[config.mk]
export PLATFORM = asap7
export DESIGN_NAME = pc_unit
export DESIGN_NICKNAME = d
export VERILOG_FILES = /design/src/rtl/pc_pkg.sv /design/src/rtl/pc_unit_ras_stack.sv /design/src/rtl/pc_unit.sv
export SDC_FILE = /design/constraint.sdc
export NUM_CORES = 1
export LEC_CHECK = 0
export BUFFER_PORTS_ARGS = -buffer_cell BUFx2_ASAP7_75t_R
export CORE_ASPECT_RATIO = 1.2
export CORE_UTILIZATION = 35
export CORNER = TC
export DETAILED_ROUTE_END_ITERATION = 10
export HOLD_SLACK_MARGIN = 3.0
export SLEW_MARGIN = 20
export SYNTH_ARGS = -nofsm -noshare
export SYNTH_HDL_FRONTEND = slang
export SYNTH_SLANG_ARGS = --single-unit
[constraint.sdc]
# times in ps, capacitances in fF
create_clock -name clk -period 340 [get_ports clk]
set_clock_uncertainty 20 [all_clocks]
set_input_delay 34 -clock clk [delete_from_list [all_inputs] [get_ports clk]]
set_output_delay 34 -clock clk [all_outputs]
set_load 1 [all_outputs]
[src/rtl/pc_pkg.sv]
// Shared types and constants for the fetch-stage program-counter unit.
package pc_pkg;

   typedef enum logic [2:0] {
      PC_SEQ,
      PC_HOLD,
      PC_BRANCH,
      PC_CALL,
      PC_RET,
      PC_TAILCALL,
      PC_TRAP
   } pc_sel_e;

   localparam logic [15:0] DEFAULT_RESET_VEC = 16'h0000;
   localparam logic [15:0] DEFAULT_TRAP_VEC  = 16'hFFF0;

   // Bits needed to hold an entry count in the range 0..depth inclusive.
   function automatic int unsigned cnt_width(input int unsigned depth);
      return $clog2(depth + 1);
   endfunction

endpackage

[src/rtl/pc_unit_ras_stack.sv]
// Circular return-address stack: one push, pop or top-replace per cycle.
// A push while full overwrites the oldest entry.
module ras_stack
   import pc_pkg::*;
#(
   parameter int unsigned AW    = 16,
   parameter int unsigned DEPTH = 4
) (
   input  logic                        clk,
   input  logic                        reset,
   input  logic                        push,
   input  logic                        pop,
   input  logic                        replace,
   input  logic [AW-1:0]               data,
   output logic [AW-1:0]               top,
   output logic [cnt_width(DEPTH)-1:0] count,
   output logic                        empty,
   output logic                        full
);

   localparam int unsigned PW = $clog2(DEPTH);
   localparam int unsigned CW = cnt_width(DEPTH);

   logic [AW-1:0] mem [DEPTH];
   logic [PW-1:0] ptr;
   logic [PW-1:0] ptr_next;
   logic [PW-1:0] top_idx;
   logic [CW-1:0] count_next;

   // ptr names the next free slot; when full it also names the oldest entry.
   assign top_idx = ptr - PW'(1);
   assign top     = mem[top_idx];

   always_comb begin
      ptr_next   = ptr;
      count_next = count;
      if (push) begin
         ptr_next = ptr + PW'(1);
         if (count != CW'(DEPTH)) begin
            count_next = count + CW'(1);
         end
      end else if (pop && (count != '0)) begin
         ptr_next   = ptr - PW'(1);
         count_next = count - CW'(1);
      end
   end

   always_ff @(posedge clk) begin
      if (reset) begin
         ptr   <= '0;
         count <= '0;
         empty <= 1'b1;
         full  <= 1'b0;
      end else begin
         ptr   <= ptr_next;
         count <= count_next;
         empty <= (count_next == '0);
         full  <= (count_next == CW'(DEPTH));
      end
   end

   // Storage carries no reset; entries are only meaningful below count.
   always_ff @(posedge clk) begin
      if (!reset) begin
         if (push) begin
            mem[ptr] <= data;
         end else if (replace && (count != '0)) begin
            mem[top_idx] <= data;
         end
      end
   end

endmodule

[src/rtl/pc_unit.sv]
// Fetch-stage program counter: sequential advance, stall, branch, call/return
// via a return-address stack, and trap vectoring.
module pc_unit
   import pc_pkg::*;
#(
   parameter int unsigned    AW        = 16,
   parameter int unsigned    STEP      = 1,
   parameter logic [AW-1:0]  RESET_VEC = AW'(DEFAULT_RESET_VEC),
   parameter logic [AW-1:0]  TRAP_VEC  = AW'(DEFAULT_TRAP_VEC),
   parameter int unsigned    RAS_DEPTH = 4
) (
   input  logic                            clk,
   input  logic                            reset,
   input  logic                            stall,
   input  logic                            branch_taken,
   input  logic                            call,
   input  logic                            ret,
   input  logic                            trap,
   input  logic [AW-1:0]                   branch_target,
   output logic [AW-1:0]                   pc_out,
   output logic [AW-1:0]                   pc_plus_step,
   output logic [cnt_width(RAS_DEPTH)-1:0] ras_count,
   output logic                            ras_empty,
   output logic                            ras_full,
   output logic                            ret_underflow
);

   pc_sel_e       sel;
   logic [AW-1:0] pc_next;
   logic [AW-1:0] ras_top;
   logic          ras_push;
   logic          ras_pop;
   logic          ras_replace;
   logic          underflow_next;

   assign pc_plus_step = pc_out + AW'(STEP);

   // Redirect priority: trap, then call/ret, then branch, then stall.
   always_comb begin
      sel = PC_SEQ;
      if (trap) begin
         sel = PC_TRAP;
      end else if (call && ret) begin
         sel = ras_empty ? PC_CALL : PC_TAILCALL;
      end else if (call) begin
         sel = PC_CALL;
      end else if (ret) begin
         sel = PC_RET;
      end else if (branch_taken) begin
         sel = PC_BRANCH;
      end else if (stall) begin
         sel = PC_HOLD;
      end
   end

   always_comb begin
      pc_next        = pc_plus_step;
      ras_push       = 1'b0;
      ras_pop        = 1'b0;
      ras_replace    = 1'b0;
      underflow_next = 1'b0;
      unique case (sel)
         PC_SEQ:      pc_next = pc_plus_step;
         PC_HOLD:     pc_next = pc_out;
         PC_BRANCH:   pc_next = branch_target;
         PC_TRAP:     pc_next = TRAP_VEC;
         PC_CALL: begin
            pc_next  = branch_target;
            ras_push = 1'b1;
         end
         PC_TAILCALL: begin
            pc_next     = branch_target;
            ras_replace = 1'b1;
         end
         PC_RET: begin
            // An empty stack falls back to the supplied target and flags it.
            if (ras_empty) begin
               pc_next        = branch_target;
               underflow_next = 1'b1;
            end else begin
               pc_next = ras_top;
               ras_pop = 1'b1;
            end
         end
         default:     pc_next = pc_plus_step;
      endcase
   end

   always_ff @(posedge clk) begin
      if (reset) begin
         pc_out        <= RESET_VEC;
         ret_underflow <= 1'b0;
      end else begin
         pc_out        <= pc_next;
         ret_underflow <= underflow_next;
      end
   end

   ras_stack #(
      .AW    (AW),
      .DEPTH (RAS_DEPTH)
   ) u_ras (
      .clk     (clk),
      .reset   (reset),
      .push    (ras_push),
      .pop     (ras_pop),
      .replace (ras_replace),
      .data    (pc_plus_step),
      .top     (ras_top),
      .count   (ras_count),
      .empty   (ras_empty),
      .full    (ras_full)
   );

endmodule

---- Yosys cells after proc, flatten, opt, wreduce, memory -nomap -nowiden ----
Memories as Yosys holds them, arrays and structs flattened.
Cells that the tools add are included.
cells by class
  $add $sub $neg .......................... 5
  equality and inequality tests ........... 8
  multiplexer cells ....................... 29
  bitwise logic cells ..................... 1
  reductions and logical operators ........ 9
operators by type and width
  kind                                                  number
  case mux 16 bit (4 select lines)                      1
  2-to-1 mux 16 bit                                     2
  2-to-1 mux 3 bit                                      8
  adder 16 x 1 -> 16 bit (second input constant)        1
  OR reduction 16 bit                                   1
  2-to-1 mux 1 bit                                      14
  equality test 3 bit (second input constant)           4
  2-to-1 mux 2 bit                                      4
  equality test 3 x 2 -> 1 bit (second input constant)  2
  adder 3 x 1 -> 3 bit (second input constant)          1
  equality test 3 x 1 -> 1 bit (second input constant)  1
  logical AND 1 bit                                     3
  zero test 3 bit                                       1
  != test 3 bit (second input constant)                 1
  nonzero test 3 bit                                    1
  OR reduction 3 bit                                    1
  subtractor 3 x 1 -> 3 bit (second input constant)     1
  adder 2 x 1 -> 2 bit (second input constant)          1
  nonzero test 2 bit                                    1
  OR reduction 2 bit                                    1
  subtractor 2 x 1 -> 2 bit (second input constant)     1
  NOT 1 bit                                             1
word-level totals
  register bits after elaboration ......... 24
  RAM bits ................................ 64
  output and inout port bits .............. 38
  memories ................................ 1
memory list
  name       words  bits a word  rd ports  clocked after Yosys merged registers in  wr ports  RTL line                 RTL
  u_ras.mem  4      16           1         0                                        1         pc_unit_ras_stack.sv:24  logic [AW-1:0] mem [DEPTH];

---- Logic depth before layout (Yosys ltp) ----
Gate-level depths: netlist (run 1).
  word-level depth ........................ 15
  mapped depth ............................ 8
  gate-level depth less buffers ........... 5

---- Cells and area by module ----
From an unflattened synthesis (run 1), not the netlist that was laid out.
second synthesis, totals
  cells, all modules ...................... 651
  area, all modules ....................... 80.992 um2
modules (own cells, without submodules)
  module     instances  cells an instance  area each (um2)  sequential area each (um2)
  ras_stack  1          472                59.691           20.704
  pc_unit    1          179                21.301           4.957

---- Worst setup path after synthesis (run 1) ----
OpenSTA, ideal clock, no wires.
  kind .................................... flip-flop to flip-flop
  start ................................... register pc_out[0]
  end ..................................... register pc_out[12]
  setup time .............................. 6.8 ps
  arrival ................................. 285.1 ps
  data required time ...................... 313.2 ps
  setup slack ............................. 28.2 ps
  stages on the path, launching flop included .. 8
  path buffers ............................ 2
  clock period less this slack ............ 311.8 ps
  cell sequence ........................... DFFHQNx1 > BUFx6f > OR5x1 > BUFx6f > OR3x1 > OA21x2 > OR4x1 > OA211x2
between the ends
  cells in the longest elaborated chain, start to end .. 2
RTL lines
  item                              RTL line       RTL
  start: declaration                pc_unit.sv:20  output logic [AW-1:0] pc_out,
  start signal: assignment          pc_unit.sv:94  pc_out <= pc_next;
  adder 16 x 1 -> 16 bit            pc_unit.sv:36  assign pc_plus_step = pc_out + AW'(STEP);
  case mux 16 bit (4 select lines)  pc_unit.sv:62  unique case (sel)
Every way passes these cells.
A chain may end at the register's enable or synchronous reset.

---- Worst setup path in the final report (run 1) ----
  start ................................... register pc_out[3]
  end ..................................... output port pc_plus_step[13]
between the ends
  cells in the longest elaborated chain, start to end .. 1
RTL lines
  item                    RTL line       RTL
  adder 16 x 1 -> 16 bit  pc_unit.sv:36
  end: declaration        pc_unit.sv:21  output logic [AW-1:0] pc_plus_step,
Every way passes these cells.

==> impl_metrics.csv, run 1 <==
group,metric,value,unit
grt,first_global_vias,5069,
yosys,seq_area_frac_synth,36.2,%
clock_tree,h-tree-depth,3,
yosys,syn-num-nets,580,
yosys,synth_comb_area_leader,"compound AO/OA/AOI/OAI gates",
grt,grt_pass1_wl,2520,µm
worst_setup_path,crit_path_end_kind,"output pin",
clock_tree,clk_latency,67,ps
die,dieArea,263,µm²
worst_setup_path,path_cells,"OR5x2 -> OR3x1 -> OR3x1 -> AND2x4 -> BUFx6f",
route,dr_wl_m4,115,µm
die,die_w,15.0,µm
worst_setup_path,start_kind,"flop",
die,fp-row-count,57,
worst_setup_path,critPathTopFamily,"simple AND/OR/NAND/NOR gates",
timing,fmax,2.69,GHz
cells_and_area,n_antenna_cell,0,
worst_setup_path,worst-setup-path-type,"reg -> out",
worst_setup_path,crit_path_max_fanout,5,
grt,globalRouteTotalUtil,7.54,%
yosys,synth-xor-area-share,3.62,%
clock_tree,tritoncts,"done",
yosys,synth_cells,557,
timing,slew_headroom,72.3,%
yosys,synth_cell_types,33,
placement,dpl_cell_area,77.9,µm²
clock_tree,clockRootBuffer,"BUFx4",
timing,grt_setup_unrepaired,"true",
route,dr.pass1.iters,4,
yosys,synth_seq_cells,88,
power_and_ir_drop,powerDensity,11000,nW/µm²
flow_run,drv_cap,0,
timing,finalCriticalPeriod,372,ps
cells_and_area,stdcell_area,86.3,µm²
timing,slew_viol_final,0,
outcome,outcome,"finished, violations left",
route,ant_nets,0,
clock_tree,clk_pin_slew_worst_paths,29,ps
yosys,synthAdderAreaFrac,0,%
worst_setup_path,cp_data_required_time,286,ps
die,die_h,17.6,µm
timing,worstMarginPinSlew,88.5,ps
route,drt-total-wl,1630,µm
yosys,syn_area_per_cell,0.127,µm²
worst_setup_path,critPathBufInv,1,
yosys,async_reset_ff_share,0,%
yosys,yosys.area_share.simple,23.3,%
cells_and_area,nNetsFinal,702,
power_and_ir_drop,p_leak,79.1,nW
timing,worst_slack,-32.2,ps
placement,io_buffers,60,
route,vias,5352,
timing,holdWs,7.44,ps
die,start_util,35.6,%
timing,timing.final.crit_share,109,%
route,avgRoutedWirePerCell,2.05,µm
power_and_ir_drop,ir_drop,2.71,mV
worst_hold_path,hold_class,"in -> reg",
route,drtIter0Drc,78,
cells_and_area,layout-drive-gt1-share,44.4,%
die,core,199,µm²
yosys,synth.yosys.warnings,1,
yosys,yosys_most_used_dff,"DFFHQNx1",
worst_setup_path,arrival,318,ps
cells_and_area,synthToLayoutAreaGrowth,21.8,%
route,wl_m3,849,µm
grt,grt_overflow_total,0,
die,io-pin-count,61,
placement,place_congestion,0.571,
clock_tree,clockBufferDepth,2,
timing,hold_viol,0,
yosys,netlist_area,70.8,µm²
timing,setup_viol,12,
route,avgViaCountPerCell,6.72,
yosys,synth-compound-area-share,28.8,%
worst_setup_path,slowest_delay,70,ps
clock_tree,cts_sinks,88,
clock_tree,cts_made_buffers,9,
outcome,violations,"setup timing",
route,drc,0,
worst_setup_path,critical_path.slowest_cell,"OR5x2",
route,wl_m2,613,µm
grt,grt_max_degree,36,
placement,post-dp-hpwl,1140,µm
worst_setup_path,critPathMostFrequentCell,"OR3x1",
==> placed cells by master (no fill, tap or decap), types with 3 or more instances in the layout <==
cell type / instances
OR4x1: 9
AO21x1: 21
OR5x1: 3
NAND2x1: 98
AND3x1: 5
AO32x1: 3
DFFHQNx1: 87
INVx1: 61
AND2x2: 15
BUFx6f: 7
AND4x1: 5
BUFx4: 9
AOI211x1: 8
OA211x2: 37
AOI221x1: 8
AOI21x1: 5
OA21x2: 53
OAI21x1: 28
BUFx2: 84
OR3x1: 17
OR2x2: 6
XNOR2x2: 15
BUFx3: 57
NOR2x1: 13
OA31x2: 4
==> metal layers <==
layer | vias to the layer above | GRT usage [%] | part of all wire (%)
M7 | - | 0 | 0
M6 | 0 | 0 | 0
M5 | 0 | 2.43 | 3.4
M2 | 2920 | 15.6 | 38
M3 | 238 | 16.5 | 52
M4 | 56 | 1.91 | 7.0
M1 | 2138 | - | -
==> layout make-up <==
| class | count | area (µm²) |
|---|---|---|
| fillers | 965 | 112 |
| clock inverters | 3 | 0.321 |
| well taps | 114 | 3.32 |
| repair buffers | 149 | 12.3 |
| clock buffers | 12 | 2.00 |
| inverters | 61 | 2.67 |
| flip-flops and latches | 88 | 25.7 |
| multi-input cells | 370 | 39.9 |
==> cell families (layout without fill, tap and decap cells) <==
logic type                after synthesis  in the layout
and+or+nand+nor                       181            182
AOI/OAI and AO/OA                     172            172
buffers and inverters                 100            225
DFF                                    88             88
xor gates and xnor gates               16             16
==> final timing paths <==
check | startpoint | end | slack [ps] | cells past startpoint
max | pc_out[3] | pc_plus_step[13] | -32 | 5
min | reset | u_ras.full | 7 | 4
max reg2reg | pc_out[2] | pc_out[7] | 4 | 9
min reg2reg | u_ras.mem[3][10] | u_ras.mem[3][10] | 32 | 1
==> repair_timing <==
| item | CTS | global route |
|---|---|---|
| gates resized for setup | 15 | 3 |
| endpoints found under the hold margin | 15 | 1 |
| pin swaps | 16 | 12 |
| hold buffers | 33 | 1 |
| setup buffers | 15 | 18 |
| setup endpoints to repair | 10 | 14 |
| gates cloned | 1 | 0 |
==> state kept, by name (all words and copies together) (netlist names) <==
signal and cells:
u_ras.count 3, u_ras.mem 64, u_ras.full 1, u_ras.empty 1, pc_out 16, ret_underflow 1, u_ras.ptr 2
==> cells in the mapped netlist, types with 8 or more instances <==
cell | instances | area [µm²]
XNOR2x2 | 15 | 2.41
BUFx2 | 35 | 2.55
NOR2x1 | 15 | 1.31
OAI21x1 | 28 | 3.27
OR3x1 | 17 | 1.49
OR4x1 | 9 | 0.919
DFFHQNx1 | 88 | 25.7
OA211x2 | 37 | 4.32
OA21x2 | 53 | 5.41
AND2x2 | 16 | 1.40
INVx1 | 61 | 2.67
AO21x1 | 21 | 1.84
AOI221x1 | 8 | 1.63
AOI211x1 | 8 | 1.40
NAND2x1 | 98 | 8.57
==> where the power goes <==
group	internal [mW]	total [mW]	leakage (nW)	switching [mW]
sequential	0.417	0.469	19.8	0.0528
combinational	0.139	0.241	56.1	0.102
clock	0.124	0.238	3.22	0.114
==> tightest hold or removal path, stage by stage <==
cell	delay, ps
BUFx2	13
BUFx2	17
BUFx3	30
AOI21x1	14
==> stage by stage <==
stage                     power, mW  cells  util [%]  setup TNS, ps  setup WS, ps
after floorplan               0.666    557         -              0          28.2
after global placement        0.701    715      39.2              0          24.3
after detailed placement      0.704    715      39.2              0          21.5
after CTS                     0.946    779      42.6           -219         -34.5
after global routing          0.977    797      43.4           -281         -38.2
final                         0.949    797      43.4           -194         -32.2
Note: power is estimated with default switching activity, not from simulation.
==> run 2, diff against run 1 <==
Clock period 340 ps to 450 ps, I/O delays scaled along.
==> impl_metrics.csv, run 2 (synthesized netlist as in run 1, its figures left out) <==
group,metric,value,unit
power_and_ir_drop,p_total,696,µW
worst_setup_path,timing.rr.start,"u_ras.count[0]",
die,io-pin-count,61,
worst_setup_path,critPathBufInv,1,
timing,slew_headroom,55.2,%
clock_tree,clockRootBuffer,"BUFx4",
route,dr.pass1.iters,4,
worst_setup_path,critPathMostFrequentCell,"OR3x1",
die,die_h,17.6,µm
worst_setup_path,r2r-end,"u_ras.mem[3][13]",
worst_setup_path,crit_path_max_fanout,10,
route,drc,0,
clock_tree,tritoncts,"done",
die,core,199,µm²
clock_tree,clk_pin_slew_worst_paths,28,ps
die,fp-row-count,57,
route,avgRoutedWirePerCell,2.09,µm
worst_setup_path,cp_data_required_time,385,ps
timing,fmax,2.32,GHz
power_and_ir_drop,p_leak,69.0,nW
clock_tree,ctsResizeCount,0,
worst_setup_path,crit_path_end_kind,"output pin",
placement,io_buffers,60,
worst_setup_path,slowest_delay,84,ps
grt,globalRouteTotalUtil,7.17,%
timing,finalCriticalPeriod,432,ps
worst_setup_path,critical_path.slowest_cell,"OR5x1",
cells_and_area,most-common-layout-cells,"98 x NAND2x1, 87 x DFFHQNx1, 77 x BUFx2, 61 x INVx1, 53 x OA21x2",
route,drt-total-wl,1540,µm
cells_and_area,regMostFlops,"u_ras.mem",
cells_and_area,final_core_util,40.3,%
die,start_util,35.6,%
timing,timing.final.crit_share,95.9,%
placement,dpl_cell_area,76.5,µm²
worst_hold_path,hold_class,"in -> reg",
cells_and_area,stdcell_area,80.1,µm²
clock_tree,cts_made_buffers,9,
worst_hold_path,hold_path_end,"pc_out[0]",
worst_hold_path,hold_path_depth,3,
outcome,outcome,"complete, no violations",
clock_tree,clockBufferDepth,2,
worst_setup_path,start_kind,"flop",
timing,hold_viol,0,
cells_and_area,largest_reg_flops,64,
worst_setup_path,r2r_slack,104,ps
route,ant_nets,0,
placement,post-dp-hpwl,1100,µm
timing,slew_viol_final,0,
route,vias,5157,
grt,first_global_vias,4726,
cells_and_area,largestRegisters,"u_ras.mem (64), pc_out (16), u_ras.count (3)",
worst_setup_path,path_cells,"OR5x1 -> OR3x1 -> OR3x1 -> AND2x4 -> BUFx2",
cells_and_area,synthToLayoutAreaGrowth,13.2,%
timing,grt_setup_unrepaired,"false",
worst_setup_path,worstRegToRegCells,6,
timing,setup_viol,0,
timing,fin_setup_tns,0,ps
flow_run,drv_cap,0,
die,dieArea,263,µm²
grt,grt_pass1_wl,2380,µm
route,avgViaCountPerCell,7.03,
power_and_ir_drop,ir_drop,1.78,mV
clock_tree,clk_latency,67,ps
power_and_ir_drop,powerDensity,8680,nW/µm²
cells_and_area,n_antenna_cell,0,
cells_and_area,layout-drive-gt1-share,38.2,%
timing,worstMarginPinSlew,143,ps
cells_and_area,nNetsFinal,639,
placement,place_congestion,0.556,
clock_tree,h-tree-depth,3,
clock_tree,cts_sinks,88,
timing,holdWs,6.72,ps
worst_hold_path,min_from,"branch_target[0]",
cells_and_area,layout_commonest_cell,"NAND2x1",
cells_and_area,fill_cells,987,
route,drtIter0Drc,107,
grt,grt_overflow_total,0,
worst_setup_path,worst-setup-path-type,"reg -> out",
worst_setup_path,arrival,367,ps
die,die_w,15.0,µm
grt,grt_max_degree,66,
worst_setup_path,critPathTopFamily,"simple AND/OR/NAND/NOR gates",
-- run 2: changes by cell type in the layout (fill, tap and decap cells not counted), sizes merged --
cell     previous run  this run
BUF               161       101
CKINVDC             0         1
INV                64        61
OR5                 4         3
-- run 2: final cells by class --
class                      instances  area (µm²)  area share, %
sequential                        88        25.7           32.0
timing repair buffer              87        6.60           8.24
tap                              114        3.32           4.15
inverter                          61        2.67           3.33
clock buffer                      14        2.08           2.60
clock inverter                     1       0.321          0.400
multi-input combinational        369        39.5           49.2
-- run 2: repair_timing --
action,4_1_cts,5_1_grt
hold endpoints to repair,11,0
setup buffers,0,0
hold buffers,17,0
-- run 2: worst min-delay path: cells and delay by family --
family	cells	cell delay (ps)
AOI/OAI and AO/OA	2	48
buffers and inverters	1	15
-- run 2: worst max path at each step --
stage,startpoint,cells after the start,to
after floorplan,pc_out[0],6,pc_plus_step[13]
after global placement,reset,7,u_ras.mem[3][13]
after detailed placement,reset,6,u_ras.mem[3][1]
after CTS,pc_out[1],5,pc_plus_step[15]
after global routing,pc_out[1],5,pc_plus_step[15]
final,pc_out[1],5,pc_plus_step[13]
-- run 2: metal layers --
metal / wire [µm] / global-route usage, %
M2: 639 / 16.2
M6: 0 / 0
M4: 88 / 1.33
M7: 0 / 0
M3: 756 / 14.7
M5: 52 / 2.67
-- run 2: report_power, final --
group	internal (mW)	total, mW	switching, mW
clock network	0.0916	0.173	0.0816
registers	0.315	0.357	0.0417
logic	0.0936	0.166	0.0723
-- run 2: through the flow --
stage	std cells	setup WS, ps
2_1_floorplan	557	134
3_5_place_dp	702	85.7
5_1_grt	734	2.44
3_3_place_gp	702	89.9
6_report	734	18.5
4_1_cts	734	16.3
==> run 3, diff against run 2 <==
Settings changed: SYNTH_HIERARCHICAL set to 1, SYNTH_MINIMUM_KEEP_SIZE set to 0.
==> impl_metrics.csv, run 3 <==
group,metric,value,unit
placement,dpl_cell_area,85.5,µm²
clock_tree,tritoncts,"done",
grt,first_global_vias,5493,
timing,grt_setup_unrepaired,"false",
timing,slew_headroom,49.8,%
timing,timing.final.crit_share,96.5,%
clock_tree,cts_made_buffers,9,
die,start_util,35.6,%
timing,worstMarginPinSlew,161,ps
yosys,netlist_area,81.0,µm²
placement,place_ws,46.4,ps
cells_and_area,regMostFlops,"u_ras/mem",
clock_tree,post-cts-setup-buffers,0,
flow_run,drv_cap,0,
cells_and_area,largestRegisters,"u_ras/mem (64), pc_out (16), u_ras/count (3)",
yosys,synth_seq_cells,88,
yosys,synth.yosys.warnings,33,
worst_setup_path,r2r_slack,53,ps
power_and_ir_drop,p_total,627,µW
route,avgRoutedWirePerCell,2.29,µm
worst_setup_path,worstRegToRegCells,7,
cells_and_area,most-common-layout-cells,"87 x DFFHQNx1, 72 x AO21x1, 69 x BUFx2, 68 x INVx1, 61 x NAND2x1",
worst_setup_path,timing.rr.start,"u_ras/empty",
yosys,synth_cell_types,44,
worst_setup_path,crit_path_max_fanout,7,
route,drtIter0Drc,153,
cells_and_area,layout-drive-gt1-share,39.1,%
worst_setup_path,crit_path_end_kind,"output pin",
die,dieArea,296,µm²
worst_setup_path,r2r-end,"u_ras/mem[0][11]",
route,dr.pass1.iters,4,
placement,post-dp-hpwl,1340,µm
clock_tree,clk_latency,65,ps
cells_and_area,n_antenna_cell,0,
yosys,synth_top_area_cell,"DFFHQNx1",
timing,slew_viol_final,0,
worst_hold_path,hold_path_depth,3,
yosys,yosys.area.top_type_share,31.7,%
route,avgViaCountPerCell,7.52,
die,core,228,µm²
route,vias,6143,
cells_and_area,stdcell_area,87.6,µm²
timing,worst_slack,15.7,ps
route,drc,0,
worst_hold_path,hold_class,"in -> reg",
power_and_ir_drop,p_leak,79.9,nW
timing,fin_setup_tns,0,ps
yosys,synth_area_leaders,"DFFHQNx1 32%, AO21x1 7.8%, OA21x2 7.3%, NAND2x1 6.6%, OA211x2 6.2%",
cells_and_area,fill_cells,1108,
power_and_ir_drop,ir_drop,1.82,mV
yosys,syn_area_per_cell,0.124,µm²
cells_and_area,synthToLayoutAreaGrowth,8.12,%
cells_and_area,largest_reg_flops,64,
clock_tree,cts_sinks,88,
yosys,syn-num-nets,674,
timing,setup_viol,0,
worst_hold_path,min_from,"branch_target[10]",
cells_and_area,layout_commonest_cell,"DFFHQNx1",
clock_tree,clockRootBuffer,"BUFx4",
grt,globalRouteTotalUtil,7.66,%
clock_tree,clk_pin_slew_worst_paths,27,ps
die,fp-row-count,61,
grt,grt_overflow_total,0,
timing,finalCriticalPeriod,434,ps
yosys,synth.most_common_cell,"DFFHQNx1",
timing,holdWs,8.18,ps
worst_setup_path,start_kind,"flop",
worst_setup_path,cp_data_required_time,385,ps
die,die_h,18.7,µm
power_and_ir_drop,powerDensity,7160,nW/µm²
yosys,seq_area_frac_synth,31.7,%
yosys,ys_top_cells_by_count,"88 x DFFHQNx1, 72 x AO21x1, 69 x INVx1",
outcome,outcome,"complete, no violations",
route,ant_nets,0,
die,die_w,15.9,µm
grt,grt_pass1_wl,2850,µm
yosys,yosys_most_used_dff,"DFFHQNx1",
worst_setup_path,worst-setup-path-type,"reg -> out",
yosys,synth_cells,651,
grt,grt_max_degree,52,
worst_hold_path,hold_path_end,"pc_out[10]",
route,drt-total-wl,1870,µm
clock_tree,clockBufferDepth,2,
clock_tree,h-tree-depth,3,
cells_and_area,nNetsFinal,713,
placement,place_congestion,0.575,
worst_setup_path,arrival,369,ps
die,io-pin-count,61,
yosys,async_reset_ff_share,0,%
timing,fmax,2.30,GHz
timing,hold_viol,0,
placement,io_buffers,60,
[run 3: how the worst max path moves through the flow]
stage / slack, ps / start / end / cells after the start
after floorplan: 87 / pc_out[0] / u_ras/mem[3][14] / 9
after global routing: 0.02 / pc_out[3] / pc_plus_step[14] / 5
after global placement: 49 / ret / u_ras/mem[0][7] / 8
after CTS: 6 / pc_out[2] / pc_plus_step[13] / 5
after detailed placement: 46 / ret / u_ras/mem[0][9] / 8
final: 16 / pc_out[2] / pc_plus_step[13] / 5
[run 3: per-stage QoR]
step	instances	utilization (%)
floorplan	651	-
global placement	794	37.5
detailed placement	794	37.5
CTS	817	38.5
global route	817	38.5
finish	817	38.5
[run 3: critical path: stages (launching register included)]
cell	delay [ps]
DFFHQNx1	66
OR5x2	76
OR3x2	57
NOR2x1	22
XNOR2x2	49
BUFx2	27
[run 3: what timing repair did]
action | in CTS | in global routing
resized for setup | 1 | 1
hold endpoints to repair | 7 | 0
setup endpoints to repair | 2 | 2
hold buffers | 7 | 0
[run 3: power breakdown]
group	switching [mW]	total (mW)	internal [mW]
sequential	0.0301	0.322	0.292
clock	0.0804	0.135	0.0544
combinational	0.0807	0.170	0.0896
[run 3: cell type report]
class                   count  area (µm²)  area share, %
multi-input cells         444        47.7           54.5
clock buffers              14        1.41           1.62
repair buffers             77        5.93           6.78
clock inverters             2       0.146          0.167
inverters                  70        3.09           3.53
flip-flops and latches     88        25.7           29.3
well taps                 122        3.56           4.06
[run 3: kinds of logic (layout without fill, tap and decap cells)]
group	after synthesis	in the layout	synth area share [%]
xor gates and xnor gates	13	13	2.59
and+or+nand+nor	165	165	19.1
AOI/OAI and AO/OA	266	266	37.2
buffers and inverters	119	163	9.40
DFF	88	88	31.7
[run 3: routing by layer]
layer	GRT usage (%)	part of all wire [%]	wire length, µm	vias to the layer above
M1	-	-	-	2386
M2	17.7	40	746	3391
M3	15.4	49	913	323
M4	1.82	8.3	155	43
M5	2.53	3.0	57	0
M6	0	0	0	0
M7	0	0	0	-
